$ cat src/rtl/updi_pkg.sv
// Shared UPDI definitions: UART TX state encoding, frame constants and parity helper.
package updi_pkg;

    localparam int unsigned UPDI_DATA_BITS = 8;
    localparam int unsigned UPDI_STOP_BITS = 2;
    localparam logic [7:0]  UPDI_SYNCH     = 8'h55;

    typedef enum logic [2:0] {
        IDLE,
        FETCH,
        START,
        DATA,
        PARITY,
        STOP,
        BREAK
    } updi_uart_tx_state;

    // Even parity: the returned bit makes the total count of ones even.
    function automatic logic updi_even_parity(input logic [UPDI_DATA_BITS-1:0] d);
        return ^d;
    endfunction

endpackage

$ cat src/rtl/updi_baud_counter.sv
// Bit-time counter: counts 0..CLK_DIV-1 and ticks on the last count of each bit.
// Shared by the UPDI transmitter and the future UPDI receiver.
module updi_baud_counter #(
    parameter int unsigned CLK_DIV  = 16,
    parameter int unsigned DIV_BITS = $clog2(CLK_DIV)
) (
    input  logic                clk,
    input  logic                rst,
    input  logic                clear,
    output logic [DIV_BITS-1:0] count,
    output logic                tick
);

    localparam logic [DIV_BITS-1:0] LAST = DIV_BITS'(CLK_DIV - 1);

    logic [DIV_BITS-1:0] count_q;
    logic [DIV_BITS-1:0] count_d;

    always_comb begin
        count_d = count_q + DIV_BITS'(1);
        if (clear || (count_q == LAST)) begin
            count_d = '0;
        end
    end

    always_ff @(posedge clk) begin
        if (rst) begin
            count_q <= '0;
        end else begin
            count_q <= count_d;
        end
    end

    assign count = count_q;
    assign tick  = (count_q == LAST);

endmodule

$ cat src/rtl/updi_uart_tx.sv
// UPDI UART transmitter: pops bytes from the instruction FIFO and sends 8E2 frames.
// Defining UPDI_UART_TX_BREAK_EN adds the send_break input and BREAK generation.
module updi_uart_tx #(
    parameter int unsigned CLK_DIV    = 16,
    parameter int unsigned DIV_BITS   = $clog2(CLK_DIV),
    parameter int unsigned BREAK_BITS = 12
) (
    input  logic       clk,
    input  logic       rst,
    input  logic [7:0] fifo_data,
    input  logic       fifo_empty,
`ifdef UPDI_UART_TX_BREAK_EN
    input  logic       send_break,
`endif
    output logic       fifo_rd_en,
    output logic       tx,
    output logic       tx_en,
    output logic       busy,
    output logic       byte_done
);

    import updi_pkg::*;

    localparam logic [2:0] LAST_DATA_IDX = 3'(UPDI_DATA_BITS - 1);
    localparam logic [2:0] LAST_STOP_IDX = 3'(UPDI_STOP_BITS - 1);

    updi_uart_tx_state state_q, state_d;

    logic [2:0]          bit_idx_q, bit_idx_d;
    logic [7:0]          shift_q, shift_d;
    logic                parity_q, parity_d;
    logic                frame_end_q, frame_end_d;

    logic                tx_q, tx_d;
    logic                tx_en_q, tx_en_d;
    logic                rd_en_q, rd_en_d;
    logic                busy_q, busy_d;
    logic                byte_done_q, byte_done_d;

    logic [DIV_BITS-1:0] baud_count;
    logic                baud_tick;
    logic                baud_clear;

`ifdef UPDI_UART_TX_BREAK_EN
    localparam int unsigned BRK_W = $clog2(BREAK_BITS + 1);

    logic [BRK_W-1:0]    brk_cnt_q, brk_cnt_d;
`else
    logic                unused_break_cfg;

    assign unused_break_cfg = |BREAK_BITS;
`endif

    // Counter restarts at 0 whenever the FSM changes state.
    assign baud_clear = (state_d != state_q);

    updi_baud_counter #(
        .CLK_DIV  (CLK_DIV),
        .DIV_BITS (DIV_BITS)
    ) u_baud (
        .clk   (clk),
        .rst   (rst),
        .clear (baud_clear),
        .count (baud_count),
        .tick  (baud_tick)
    );

    always_comb begin
        state_d     = state_q;
        bit_idx_d   = bit_idx_q;
        shift_d     = shift_q;
        parity_d    = parity_q;
        frame_end_d = 1'b0;
`ifdef UPDI_UART_TX_BREAK_EN
        brk_cnt_d   = brk_cnt_q;
`endif
        case (state_q)
            IDLE: begin
                bit_idx_d = '0;
`ifdef UPDI_UART_TX_BREAK_EN
                brk_cnt_d = '0;
                if (send_break) begin
                    state_d = BREAK;
                end else
`endif
                if (!fifo_empty) begin
                    state_d = FETCH;
                end
            end
            FETCH: begin
                state_d = START;
            end
            START: begin
                // Pop data becomes valid one cycle after the visible rd_en, i.e. here.
                if (baud_count == '0) begin
                    shift_d  = fifo_data;
                    parity_d = updi_even_parity(fifo_data);
                end
                if (baud_tick) begin
                    state_d = DATA;
                end
            end
            DATA: begin
                if (baud_tick) begin
                    shift_d = {1'b0, shift_q[7:1]};
                    if (bit_idx_q == LAST_DATA_IDX) begin
                        bit_idx_d = '0;
                        state_d   = PARITY;
                    end else begin
                        bit_idx_d = bit_idx_q + 3'd1;
                    end
                end
            end
            PARITY: begin
                if (baud_tick) begin
                    state_d = STOP;
                end
            end
            STOP: begin
                if (baud_tick) begin
                    if (bit_idx_q == LAST_STOP_IDX) begin
                        bit_idx_d   = '0;
                        frame_end_d = 1'b1;
                        state_d     = IDLE;
                    end else begin
                        bit_idx_d = bit_idx_q + 3'd1;
                    end
                end
            end
`ifdef UPDI_UART_TX_BREAK_EN
            BREAK: begin
                if (baud_tick) begin
                    if (brk_cnt_q == BRK_W'(BREAK_BITS)) begin
                        brk_cnt_d = '0;
                        state_d   = IDLE;
                    end else begin
                        brk_cnt_d = brk_cnt_q + BRK_W'(1);
                    end
                end
            end
`endif
            default: begin
                state_d = IDLE;
            end
        endcase
    end

    // Outputs are a registered image of the current state, one cycle behind state_q.
    always_comb begin
        tx_d        = 1'b1;
        tx_en_d     = 1'b0;
        rd_en_d     = (state_q == IDLE) && (state_d == FETCH);
        busy_d      = (state_q != IDLE);
        byte_done_d = frame_end_q;
        case (state_q)
            START: begin
                tx_d    = 1'b0;
                tx_en_d = 1'b1;
            end
            DATA: begin
                tx_d    = shift_q[0];
                tx_en_d = 1'b1;
            end
            PARITY: begin
                tx_d    = parity_q;
                tx_en_d = 1'b1;
            end
            STOP: begin
                tx_en_d = 1'b1;
            end
`ifdef UPDI_UART_TX_BREAK_EN
            BREAK: begin
                tx_d    = (brk_cnt_q == BRK_W'(BREAK_BITS));
                tx_en_d = 1'b1;
            end
`endif
            default: begin
            end
        endcase
    end

    always_ff @(posedge clk) begin
        if (rst) begin
            state_q     <= IDLE;
            bit_idx_q   <= '0;
            shift_q     <= '0;
            parity_q    <= 1'b0;
            frame_end_q <= 1'b0;
`ifdef UPDI_UART_TX_BREAK_EN
            brk_cnt_q   <= '0;
`endif
        end else begin
            state_q     <= state_d;
            bit_idx_q   <= bit_idx_d;
            shift_q     <= shift_d;
            parity_q    <= parity_d;
            frame_end_q <= frame_end_d;
`ifdef UPDI_UART_TX_BREAK_EN
            brk_cnt_q   <= brk_cnt_d;
`endif
        end
    end

    always_ff @(posedge clk) begin
        if (rst) begin
            tx_q        <= 1'b1;
            tx_en_q     <= 1'b0;
            rd_en_q     <= 1'b0;
            busy_q      <= 1'b0;
            byte_done_q <= 1'b0;
        end else begin
            tx_q        <= tx_d;
            tx_en_q     <= tx_en_d;
            rd_en_q     <= rd_en_d;
            busy_q      <= busy_d;
            byte_done_q <= byte_done_d;
        end
    end

    assign tx         = tx_q;
    assign tx_en      = tx_en_q;
    assign fifo_rd_en = rd_en_q;
    assign busy       = busy_q;
    assign byte_done  = byte_done_q;

endmodule

$ cat config.mk
export PLATFORM = ihp-sg13g2
export DESIGN_NAME = updi_uart_tx
export DESIGN_NICKNAME = d
export VERILOG_FILES = /design/src/rtl/updi_pkg.sv /design/src/rtl/updi_baud_counter.sv /design/src/rtl/updi_uart_tx.sv
export SDC_FILE = /design/constraint.sdc
export NUM_CORES = 1
export LEC_CHECK = 0
export ABC_AREA = 1
export BUFFER_PORTS_ARGS = -buffer_cell sg13g2_buf_2
export CORE_MARGIN = 20
export CORE_UTILIZATION = 55
export CTS_BUF_LIST = sg13g2_buf_8
export CTS_CLUSTER_SIZE = 4
export DETAILED_ROUTE_END_ITERATION = 16
export GPL_TIMING_DRIVEN = 0
export PLACE_DENSITY = 0.9
export SKIP_CTS_REPAIR_TIMING = 1
export SYNTH_ARGS = -nofsm -noshare
export SYNTH_HDL_FRONTEND = slang
export SYNTH_SLANG_ARGS = --single-unit
$ cat constraint.sdc
create_clock -name clk -period 1.8 [get_ports clk]
set_input_delay 0.27 -clock clk [delete_from_list [all_inputs] [get_ports clk]]
set_output_delay 0.27 -clock clk [all_outputs]
set_load 0.02 [all_outputs]
# After elaboration in Yosys (flattened, before gate mapping)
# Index checks and enable logic that the tools add are counted.
# word_totals
out_inout_bits	5
in_bits	11
elab_cells	61
regBits	25
# op_classes
n_eq_ne	13
n_mux	19
addsub	2
n_reduce_logical	14
n_bitwise	2
# op_table
operator	n
3-bit 2-to-1 mux	11
3-bit case mux with 6 select lines	1
8-bit 2-to-1 mux	2
8-bit case mux with 2 select lines	1
3-bit by 1-bit equality test with 1-bit output (second input constant)	3
3-bit equality test (second input constant)	3
3-bit case mux with 3 select lines	1
8-bit XOR reduction	1
3-bit by 2-bit equality test with 1-bit output (second input constant)	2
2-bit inequality test (second input constant)	3
3-bit AND reduction	2
3-bit nonzero test	2
4-bit by 1-bit adder with 4-bit output (second input constant)	1
4-bit equality test (second input constant)	1
4-bit logical NOT	1
4-bit OR reduction	1
3-bit by 1-bit adder with 3-bit output (second input constant)	1
3-bit logical NOT	1
3-bit inequality test	1
1-bit case mux with 3 select lines	1
3-bit OR reduction	1
1-bit 2-to-1 mux	2
1-bit NOT	2
2-bit AND reduction	1
other kinds (4)	4

# Longest topological paths before layout
# Gate-level depths: netlist of the first run.
# logic_depth
depth_word	7
ltp_mapped	10

# Cells and area by module
# Synthesis of the first run repeated with hierarchy kept, for this count alone.
# unflattened
hier_cells	176
area_unflattened_um2	2525.6
# modules_own_cells
mod	seq_area_each_um2	cells_each	n_inst	area_each_um2
updi_uart_tx	1028.8	155	1	2182.6
updi_baud_counter	196.0	21	1	342.9

# Worst setup path before layout of the first run
# OpenSTA, ideal clock, no wires.
# synth_path
path_kind	register -> register
start	reg state_q[1]
end	reg shift_q[2]
path_stages_with_launch	10
path_buffers	1
arrival_ps	847
period_less_slack_ps	970
setup_slack_ps	830
path_cell_list	dfrbpq_1 -> inv_4 -> nor2_2 -> nand2_1 -> nor2_1 -> a21oi_1 -> inv_4 -> buf_8 -> o21ai_1 -> a21oi_1
# synth_via
elab_chain_len	3
word_cells_on_any_way	7
# synth_rtl
element	line	text
start: declaration	updi_uart_tx.sv:27	updi_uart_tx_state state_q, state_d;
start signal: assignment	updi_uart_tx.sv:193	state_q <= state_d;
3-bit by 2-bit equality test with 1-bit output	updi_uart_tx.sv:77	case (state_q)
2-bit inequality test (no source line) / 2-bit nonzero test (equally long branches)	--	
3-bit AND reduction (no source line)	--	
end signal: assignment	updi_uart_tx.sv:195	shift_q <= shift_d;
end: declaration	updi_uart_tx.sv:30	logic [7:0] shift_q, shift_d;
# Several ways; a longest one is shown, not always the timed one.
# A chain may end at the register's enable or synchronous reset.

# Worst setup path in the final report of the first run
# layout_path
start	reg state_q[1]
end	reg shift_q[3]
# The elaborated chain is that of the path after synthesis.

==> impl_metrics.csv, run 1 <==
group,metric,value,unit
status,status,"finished clean",
timing,finalCritPeriodShare,0.7258,
placed_design,dp_slack,0.5048,ns
grt,grt_pass1_vias,1096,
finish,multi_input_area,967.1,sq um
routing,drtAntennaViolNets,0,
power,p_leak,82.22,nW
placed_design,dp_hpwl,3.150,mm
finish,nFillCells,198,
finish,post-route-util,0.7208,
timing,setup_violations,0,
finish,drive_above_1_share,0.1493,
placed_design,dpl_cell_area,2691,sq um
finish,diodes,0,
clock_tree,cts_tree,"done",
routing,drtIter0Drc,154,
finish,fin_cells,201,
die,pin_count,16,
grt,grt-busiest-layer,"Metal2",
die,die_h,105.4,um
clock_tree,clock_path_buffers,2,
finish,regArea,1225,sq um
die,dieArea,11110,sq um
timing,fin_setup_tns,0,ns
die,core,3919,sq um
synthesis,yosysWarnings,1,
critical_path,crit_family,"buffers and inverters",
grt,gr-total-overflow,0,
synthesis,synth_cells,150,
synthesis,seq_area_frac_synth,0.5209,
placed_design,place_congestion,0.5246,
synthesis,ys_seq_elements,25,
timing,setup_ws,0.4936,ns
clock_tree,cts_buffers,5,
run,max_cap_violations,0,
grt,use_metal2,0.1567,
routing,drc,0,
clock_tree,htreeDepth,2,
routing,wl_per_cell,19.59,um
routing,routed_wl,3.938,mm
critical_path,path_max_fanout,8,
die,start_util,0.6000,
critical_path,crit_path_end_kind,"register",
placed_design,io_buffers,15,
timing,worst_pin_slew,0.1879,ns
finish,nets,211,
synthesis,synth_cell_types,24,
critical_path,cp_data_required_time,1.82,ns
grt,use_metal4,0,
grt,metal3_usage,0.07603,
finish,area_delta_synth_final,20.14,%
clock_tree,cts-root-buf,"buf_8",
die,tap_cells,0,
critical_path,cp.arrival,1.32,ns
timing,slew_violations,0,
synthesis,avgSynthCellArea,15.68,sq um
timing,fmax,765.5,MHz
power,powerDensity,452.3,nW/um^2
clock_tree,clkTransAtPathRegs,0.03,ns
timing,slew_headroom,0.9251,
critical_path,worstPathCellList,"inv_4, nor2_2, nand2_2, inv_2, a21oi_1, inv_4, buf_8, buf_1, o21ai_1, a21oi_1",
timing,hold_slack,0.2566,ns
routing,vias,1116,
routing,drt-pass1-iter-count,4,
timing,post-route-min-period,1.306,ns
critical_path,cp-start-kind,"register",
grt,track_usage,0.05542,
timing,clock_skew,0.002366,ns
clock_tree,insertion_delay,0.14,ns
die,die_w,105.4,um
critical_path,regToRegSetupSlack,0.49,ns
placed_design,dp.cells,193,
hold_path,holdCritPathClass,"input pin to register",
grt,antenna_found_initial,0,
critical_path,cp_slowest_cell,"dfrbpq_1",
timing,finalHoldViolCount,0,
die,num_rows,16,
power,totalPowerFinal,1.278,mW
synthesis,netlist_area,2351,sq um
critical_path,path_class,"register to register",
routing,via_per_inst,5.552,
power,vdd_ir_drop_max,3644,uV
grt,grt_first_pass_wirelength,6.609,mm
critical_path,cpPeakStageDelay,0.23,ns
critical_path,crit_buf_inv,5,
finish,fin_area,2825,sq um
grt,grt_start_max_net_pins,9,
timing,drv_fanout,0,
timing,rsz0062_at_grt,"false",
clock_tree,clkSinkCount,25,
-- sequential cells by signal, summed over array words and instances, names as in the netlist, 3 cells and up --
name,cells
shift_q,8
u_baud.count,4
bit_idx_q,3
state_q,3
-- Yosys cell counts, drive strengths merged --
cell type / n / area share
nand3: 6 / 0.023
a21oi: 26 / 0.10
inv: 17 / 0.045
nand3b: 1 / 0.0054
a22oi: 2 / 0.0092
xnor2: 8 / 0.049
nor3: 7 / 0.030
nor2: 6 / 0.020
tiehi: 1 / 0.0031
nand2b: 1 / 0.0039
nor2b: 14 / 0.054
a21o: 1 / 0.0054
o21ai: 11 / 0.042
and2: 2 / 0.0077
buf: 4 / 0.020
dfrbpq: 25 / 0.52
nand2: 18 / 0.060
-- cell families (layout without fill, tap and decap cells) --
group           after synthesis  in the layout  synth area share
xor+xnor                      8              8           0.04938
compound gates               40             40            0.1574
other cells                   1             25          0.003087
flops                        25             25            0.5209
buf+inv                      21             48           0.06482
simple gates                 55             55            0.2045
-- layout by cell type, fill, tap and decap left out, drive strengths merged --
master,Yosys,layout
a21oi,26,26
dfrbpq,25,25
nand2b,1,1
inv,17,20
nand2,18,18
a22oi,2,2
tiehi,1,25
a21o,1,1
xnor2,8,8
buf,4,28
nand3b,1,1
nor2b,14,14
nor3,7,7
and2,2,2
o21ai,11,11
nand3,6,6
nor2,6,6
-- area by class of cell --
cell class              instances  share of cell area
flip-flops and latches         25              0.4335
multi-input cells             103              0.3423
tie cells                      25             0.06423
repair buffers                 19             0.05845
clock buffers                   5             0.04175
inverters                      17             0.03725
plain buffers                   4             0.01670
clock inverters                 3            0.005780
-- power breakdown --
| part | switching, mW | internal [mW] |
|---|---|---|
| registers | 0.0127 | 0.793 |
| logic | 0.0710 | 0.0554 |
| clock network | 0.135 | 0.210 |
| total | 0.219 | 1.06 |
-- path summary, 6_finish.rpt --
kind / startpoint / endpoint / cells past startpoint
max: state_q[1] / shift_q[3] / 10
min: fifo_empty / fifo_rd_en / 2
max reg2reg: state_q[1] / shift_q[3] / 10
min reg2reg: byte_done_d / byte_done / 1
-- routing by layer --
| layer | routed length [um] | share of wire |
|---|---|---|
| Metal3 | 1607 | 0.41 |
| Metal5 | 0 | 0 |
| Metal4 | 111 | 0.028 |
| Metal2 | 2219 | 0.56 |
(Power assumes the default switching activity.)
==> run 2, diff against run 1 <==
--- a/config.mk
+++ b/config.mk
@@ -8,7 +8,7 @@
 export ABC_AREA = 1
 export BUFFER_PORTS_ARGS = -buffer_cell sg13g2_buf_2
 export CORE_MARGIN = 20
-export CORE_UTILIZATION = 55
+export CORE_UTILIZATION = 53
 export CTS_BUF_LIST = sg13g2_buf_8
 export CTS_CLUSTER_SIZE = 4
 export DETAILED_ROUTE_END_ITERATION = 16
==> constraint.sdc (replaced) <==
create_clock -name clk -period 1.18 [get_ports clk]
set_input_delay 0.177 -clock clk [delete_from_list [all_inputs] [get_ports clk]]
set_output_delay 0.177 -clock clk [all_outputs]
set_load 0.02 [all_outputs]
==> run 2 against run 1 <==
Count of clock-buffer cells in the layout is the same. Setup slack lost 0.46 ns. Via count grew 4.5%. Total power grew 54%.
==> impl_metrics.csv, run 2 (same netlist as run 1, synthesis figures left out) <==
group,metric,value,unit
routing,vias,1166,
critical_path,r2r.worst_path.cells,9,
timing,clock_skew,0.001891,ns
timing,slew_headroom,0.9136,
finish,largest_reg_flops,8,
finish,mostFrequentLayoutCells,"a21oi_1, tiehi, dfrbpq_1",
die,core,4006,sq um
clock_tree,cts_buffers,5,
grt,gr-total-overflow,0,
clock_tree,clock_path_buffers,2,
timing,fin_setup_tns,0,ns
timing,finalHoldViolCount,0,
clock_tree,cts_tree,"done",
power,powerDensity,660.9,nW/um^2
placed_design,dp.cells,193,
routing,via_per_inst,5.449,
routing,drt-pass1-iter-count,4,
grt,antenna_found_initial,0,
finish,area_delta_synth_final,26.47,%
critical_path,timing.rr.end,"shift_q[2]",
critical_path,path_max_fanout,8,
routing,routed_wl,4.221,mm
critical_path,timing.rr.start,"u_baud.count[1]",
grt,grt_pass1_vias,1061,
grt,track_usage,0.05045,
grt,grt_first_pass_wirelength,6.264,mm
clock_tree,clkSinkCount,25,
finish,regMostFlops,"shift_q",
routing,drtAntennaViolNets,0,
critical_path,cp-start-kind,"register",
critical_path,setup.worst_path.end,"shift_q[2]",
finish,drive_above_1_share,0.1963,
timing,finalCritPeriodShare,0.9718,
routing,wl_per_cell,19.72,um
placed_design,io_buffers,15,
timing,slew_violations,0,
die,die_w,106.6,um
die,tap_cells,0,
timing,rsz0062_at_grt,"true",
critical_path,critPathMostFrequentCell,"buf_8",
clock_tree,htreeDepth,2,
placed_design,place_congestion,0.5092,
critical_path,cp_slowest_cell,"nor3_2",
critical_path,cp-startpoint,"u_baud.count[1]",
critical_path,regToRegSetupSlack,0.03,ns
finish,fin_area,2974,sq um
critical_path,worstPathCellList,"nand2_2, nor3_2, buf_1, a21oi_2, inv_4, buf_8, buf_8, o21ai_1, a21oi_1",
timing,worst_pin_slew,0.2167,ns
routing,drtIter0Drc,140,
hold_path,holdCritPathClass,"input pin to register",
critical_path,cpPeakStageDelay,0.21,ns
finish,diodes,0,
placed_design,dp_hpwl,3.153,mm
die,dieArea,11370,sq um
die,start_util,0.5870,
finish,nFillCells,169,
critical_path,cp_data_required_time,1.20,ns
clock_tree,clkTransAtPathRegs,0.03,ns
power,vdd_ir_drop_max,6178,uV
routing,drc,0,
die,num_rows,16,
status,status,"finished clean",
placed_design,dpl_cell_area,2691,sq um
finish,nets,224,
grt,grt_start_max_net_pins,9,
critical_path,path_class,"register to register",
power,p_leak,83.58,nW
timing,post-route-min-period,1.147,ns
clock_tree,insertion_delay,0.14,ns
critical_path,cp.arrival,1.17,ns
critical_path,crit_path_end_kind,"register",
timing,fmax,872.0,MHz
timing,drv_fanout,0,
die,pin_count,16,
timing,setup_violations,0,
finish,fin_cells,214,
clock_tree,cts-root-buf,"buf_8",
die,die_h,106.6,um
run,max_cap_violations,0,
hold_path,hold_path_depth,2,
-- run 2: cell type report --
class	count	area, sq um	area share
flip-flops and latches	25	1230	0.4137
multi-input cells	103	997.9	0.3356
repair buffers	32	277.6	0.09335
tie cells	25	181.4	0.06101
clock buffers	5	117.9	0.03966
inverters	17	105.2	0.03539
plain buffers	4	47.17	0.01586
clock inverters	3	16.33	0.005491
-- run 2: critical path: cells and delay by family (launching register included) --
kind                   cells  cell delay, ns
AO/OA/AOI/OAI              3            0.22
buffers and inverters      4            0.34
flip-flops                 1            0.19
AND/OR/NAND/NOR            2            0.27
-- run 2: worst min path at each step --
stage / end / startpoint / slack [ns]
after floorplan: fifo_rd_en / fifo_empty / 0.24
after global placement: byte_done / byte_done_d / 0.25
after detailed placement: byte_done / byte_done_d / 0.25
after CTS: fifo_rd_en / fifo_empty / 0.16
after global routing: fifo_rd_en / fifo_empty / 0.16
final: fifo_rd_en / fifo_empty / 0.16
-- run 2: metrics by stage --
| stage | util | hold WS (ns) | worst slack, ns | power [mW] |
|---|---|---|---|---|
| finish | 0.7423 | 0.1630 | 0.03326 | 1.965 |
| global route | 0.7423 | 0.1603 | -0.04178 | 2.031 |
| CTS | 0.7052 | 0.1610 | -0.1740 | 1.946 |
| detailed placement | 0.6716 | 0.2538 | -0.1632 | 1.431 |
| global placement | 0.6644 | 0.2495 | 0.08374 | 1.415 |
| floorplan | - | 0.2357 | 0.2095 | 1.373 |
-- run 2: where the power goes --
group          internal, mW  switching, mW
Sequential             1.21         0.0213
Clock                 0.320          0.195
Combinational        0.0972          0.119
Total                  1.63          0.335
-- run 2: per-layer routing --
metal | global-route usage | wire length [um] | share of wire
Metal2 | 0.1375 | 2239 | 0.53
Metal3 | 0.07276 | 1732 | 0.41
Metal4 | 0 | 249 | 0.059
Metal5 | 0 | 0 | 0
==> run 3, diff against run 2 <==
--- a/config.mk
+++ b/config.mk
@@ -13,7 +13,7 @@
 export CTS_CLUSTER_SIZE = 4
 export DETAILED_ROUTE_END_ITERATION = 16
 export GPL_TIMING_DRIVEN = 0
-export PLACE_DENSITY = 0.9
+export PLACE_DENSITY = 0.82
 export SKIP_CTS_REPAIR_TIMING = 1
 export SYNTH_ARGS = -nofsm -noshare
 export SYNTH_HDL_FRONTEND = slang
==> run 3 against run 2 <==
The flow now finishes with violations (setup timing). Utilization shrank 0.091 points. Combinational power shrank 2%. Fmax shrank 3.5%. Total power grew 0.13%. Global-route usage is essentially flat. Critical path depth grew 1. Clock skew grew 0.00057 ns. Worst hold slack gained 0.0035 ns. Cell count grew 0.47%. Non-clock buffer count grew 1. Die area is the same. Sequential share of layout area is essentially flat. Highest routed layer is now Metal5.
==> impl_metrics.csv, run 3 (same netlist as run 1, synthesis figures left out) <==
group,metric,value,unit
status,status,"complete, but fails checks",
status,violations,"setup timing",
timing,setup_ws,-0.008413,ns
power,pwr-share-clk,0.267,
routing,routed_wl,4.035,mm
clock_tree,clkSinkCount,25,
grt,grt_pass1_vias,1077,
die,tap_cells,0,
critical_path,path_class,"register to register",
grt,gr-total-overflow,0,
power,combinationalPowerShare,0.107,
die,pin_count,16,
routing,drt-pass1-iter-count,4,
power,power_frac_seq,0.626,
placed_design,io_buffers,15,
clock_tree,insertion_delay,0.14,ns
clock_tree,cts_tree,"done",
die,dieArea,11370,sq um
grt,track_usage,0.05026,
power,internal_power,1.628,mW
clock_tree,cts_buffers,5,
timing,setup_violations,1,
power,p_sw,0.3394,mW
die,die_w,106.6,um
clock_tree,clkTransAtPathRegs,0.03,ns
clock_tree,clock_path_buffers,2,
routing,drc,0,
routing,vias,1181,
finish,drive_above_1_share,0.1860,
timing,fmax,841.5,MHz
clock_tree,htreeDepth,2,
critical_path,critPathMostFrequentCell,"nand2_2",
routing,wl_per_cell,18.77,um
run,max_cap_violations,0,
timing,finalCritPeriodShare,1.007,
placed_design,dp_hpwl,2.941,mm
placed_design,dp.cells,193,
critical_path,cpPeakStageDelay,0.20,ns
power,p_leak,82.39,nW
timing,slew_violations,0,
grt,antenna_found_initial,0,
finish,nFillCells,178,
power,p_sw_frac,0.1725,
critical_path,crit_path_end_kind,"register",
routing,via_per_inst,5.493,
timing,clock_skew,0.002462,ns
finish,nets,225,
power,powerDensity,662.5,nW/um^2
timing,finalHoldViolCount,0,
critical_path,cp-start-kind,"register",
critical_path,cp.arrival,1.20,ns
die,num_rows,16,
timing,worst_pin_slew,0.1956,ns
power,vdd_ir_drop_max,5166,uV
timing,post-route-min-period,1.188,ns
routing,drtAntennaViolNets,0,
finish,mostFrequentLayoutCells,"a21oi_1, tiehi, dfrbpq_1",
critical_path,cp_data_required_time,1.20,ns
finish,diodes,0,
critical_path,worstPathCellList,"nand2_2, nor3_2, nand2_2, nand2_1, nand3_1, nand2_1, nand2_2, nand2_2, nand2_2, nor2b_1",
finish,area_delta_synth_final,26.31,%
clock_tree,cts-root-buf,"buf_8",
critical_path,path_max_fanout,5,
die,core,4006,sq um
die,die_h,106.6,um
finish,post-route-util,0.7414,
routing,drtIter0Drc,96,
timing,rsz0062_at_grt,"true",
timing,slew_headroom,0.9220,
die,start_util,0.5870,
finish,largest_reg_flops,8,
grt,grt_start_max_net_pins,9,
timing,drv_fanout,0,
finish,fin_cells,215,
grt,grt_first_pass_wirelength,6.264,mm
critical_path,cp_slowest_cell,"dfrbpq_2",
finish,regMostFlops,"shift_q",
placed_design,place_congestion,0.4936,
hold_path,holdCritPathClass,"input pin to register",
==> run 3: worst paths after layout <==
check,from,to,slack (ns),cells after the start
setup reg to reg,u_baud.count[0],u_baud.count[2],-0.008,10
setup / recovery,u_baud.count[0],u_baud.count[2],-0.008,10
hold reg to reg,byte_done_d,byte_done,0.26,1
hold / removal,fifo_empty,fifo_rd_en,0.17,2
==> run 3: metrics by stage <==
stage | cell area (sq um) | hold WS [ns] | setup TNS (ns) | worst slack [ns] | total power, mW
floorplan | 2526 | 0.2357 | 0 | 0.2095 | 1.373
global placement | 2662 | 0.2491 | 0 | 0.07837 | 1.417
detailed placement | 2691 | 0.2577 | -0.5405 | -0.1532 | 1.429
CTS | 2825 | 0.1613 | -0.5907 | -0.1654 | 1.959
global route | 2970 | 0.1622 | -0.5543 | -0.1199 | 2.041
finish | 2970 | 0.1665 | -0.008413 | -0.008413 | 1.968
==> run 3: power by group through the flow <==
stage	Sequential, mW	Combinational, mW	Clock (mW)
2_1_floorplan	1.24	0.134	0
3_3_place_gp	1.24	0.179	0
3_5_place_dp	1.24	0.189	0
4_1_cts	1.23	0.190	0.540
5_1_grt	1.23	0.233	0.574
6_report	1.23	0.211	0.526
==> run 3: routing by layer <==
| layer | vias up | GRT usage | share of wire | wire, um |
|---|---|---|---|---|
| Metal5 | - | 0 | 0.0012 | 5 |
| Metal3 | 44 | 0.07866 | 0.43 | 1751 |
| Metal4 | 4 | 0 | 0.030 | 122 |
| Metal2 | 515 | 0.1287 | 0.53 | 2156 |
| Metal1 | 618 | - | - | - |
==> run 3: area by class of cell <==
| class | count | area (sq um) | area share |
|---|---|---|---|
| plain buffers | 4 | 47.17 | 0.01588 |
| clock buffers | 5 | 117.9 | 0.03971 |
| clock inverters | 3 | 16.33 | 0.005498 |
| inverters | 17 | 105.2 | 0.03543 |
| multi-input cells | 103 | 987.0 | 0.3323 |
| flip-flops and latches | 25 | 1228 | 0.4136 |
| tie cells | 25 | 181.4 | 0.06109 |
| repair buffers | 33 | 286.7 | 0.09652 |
==> run 3: critical path, delay by kind of cell (launching register included) <==
kind,cells,cell delay [ns]
AND/OR/NAND/NOR,10,0.87
flip-flops,1,0.20
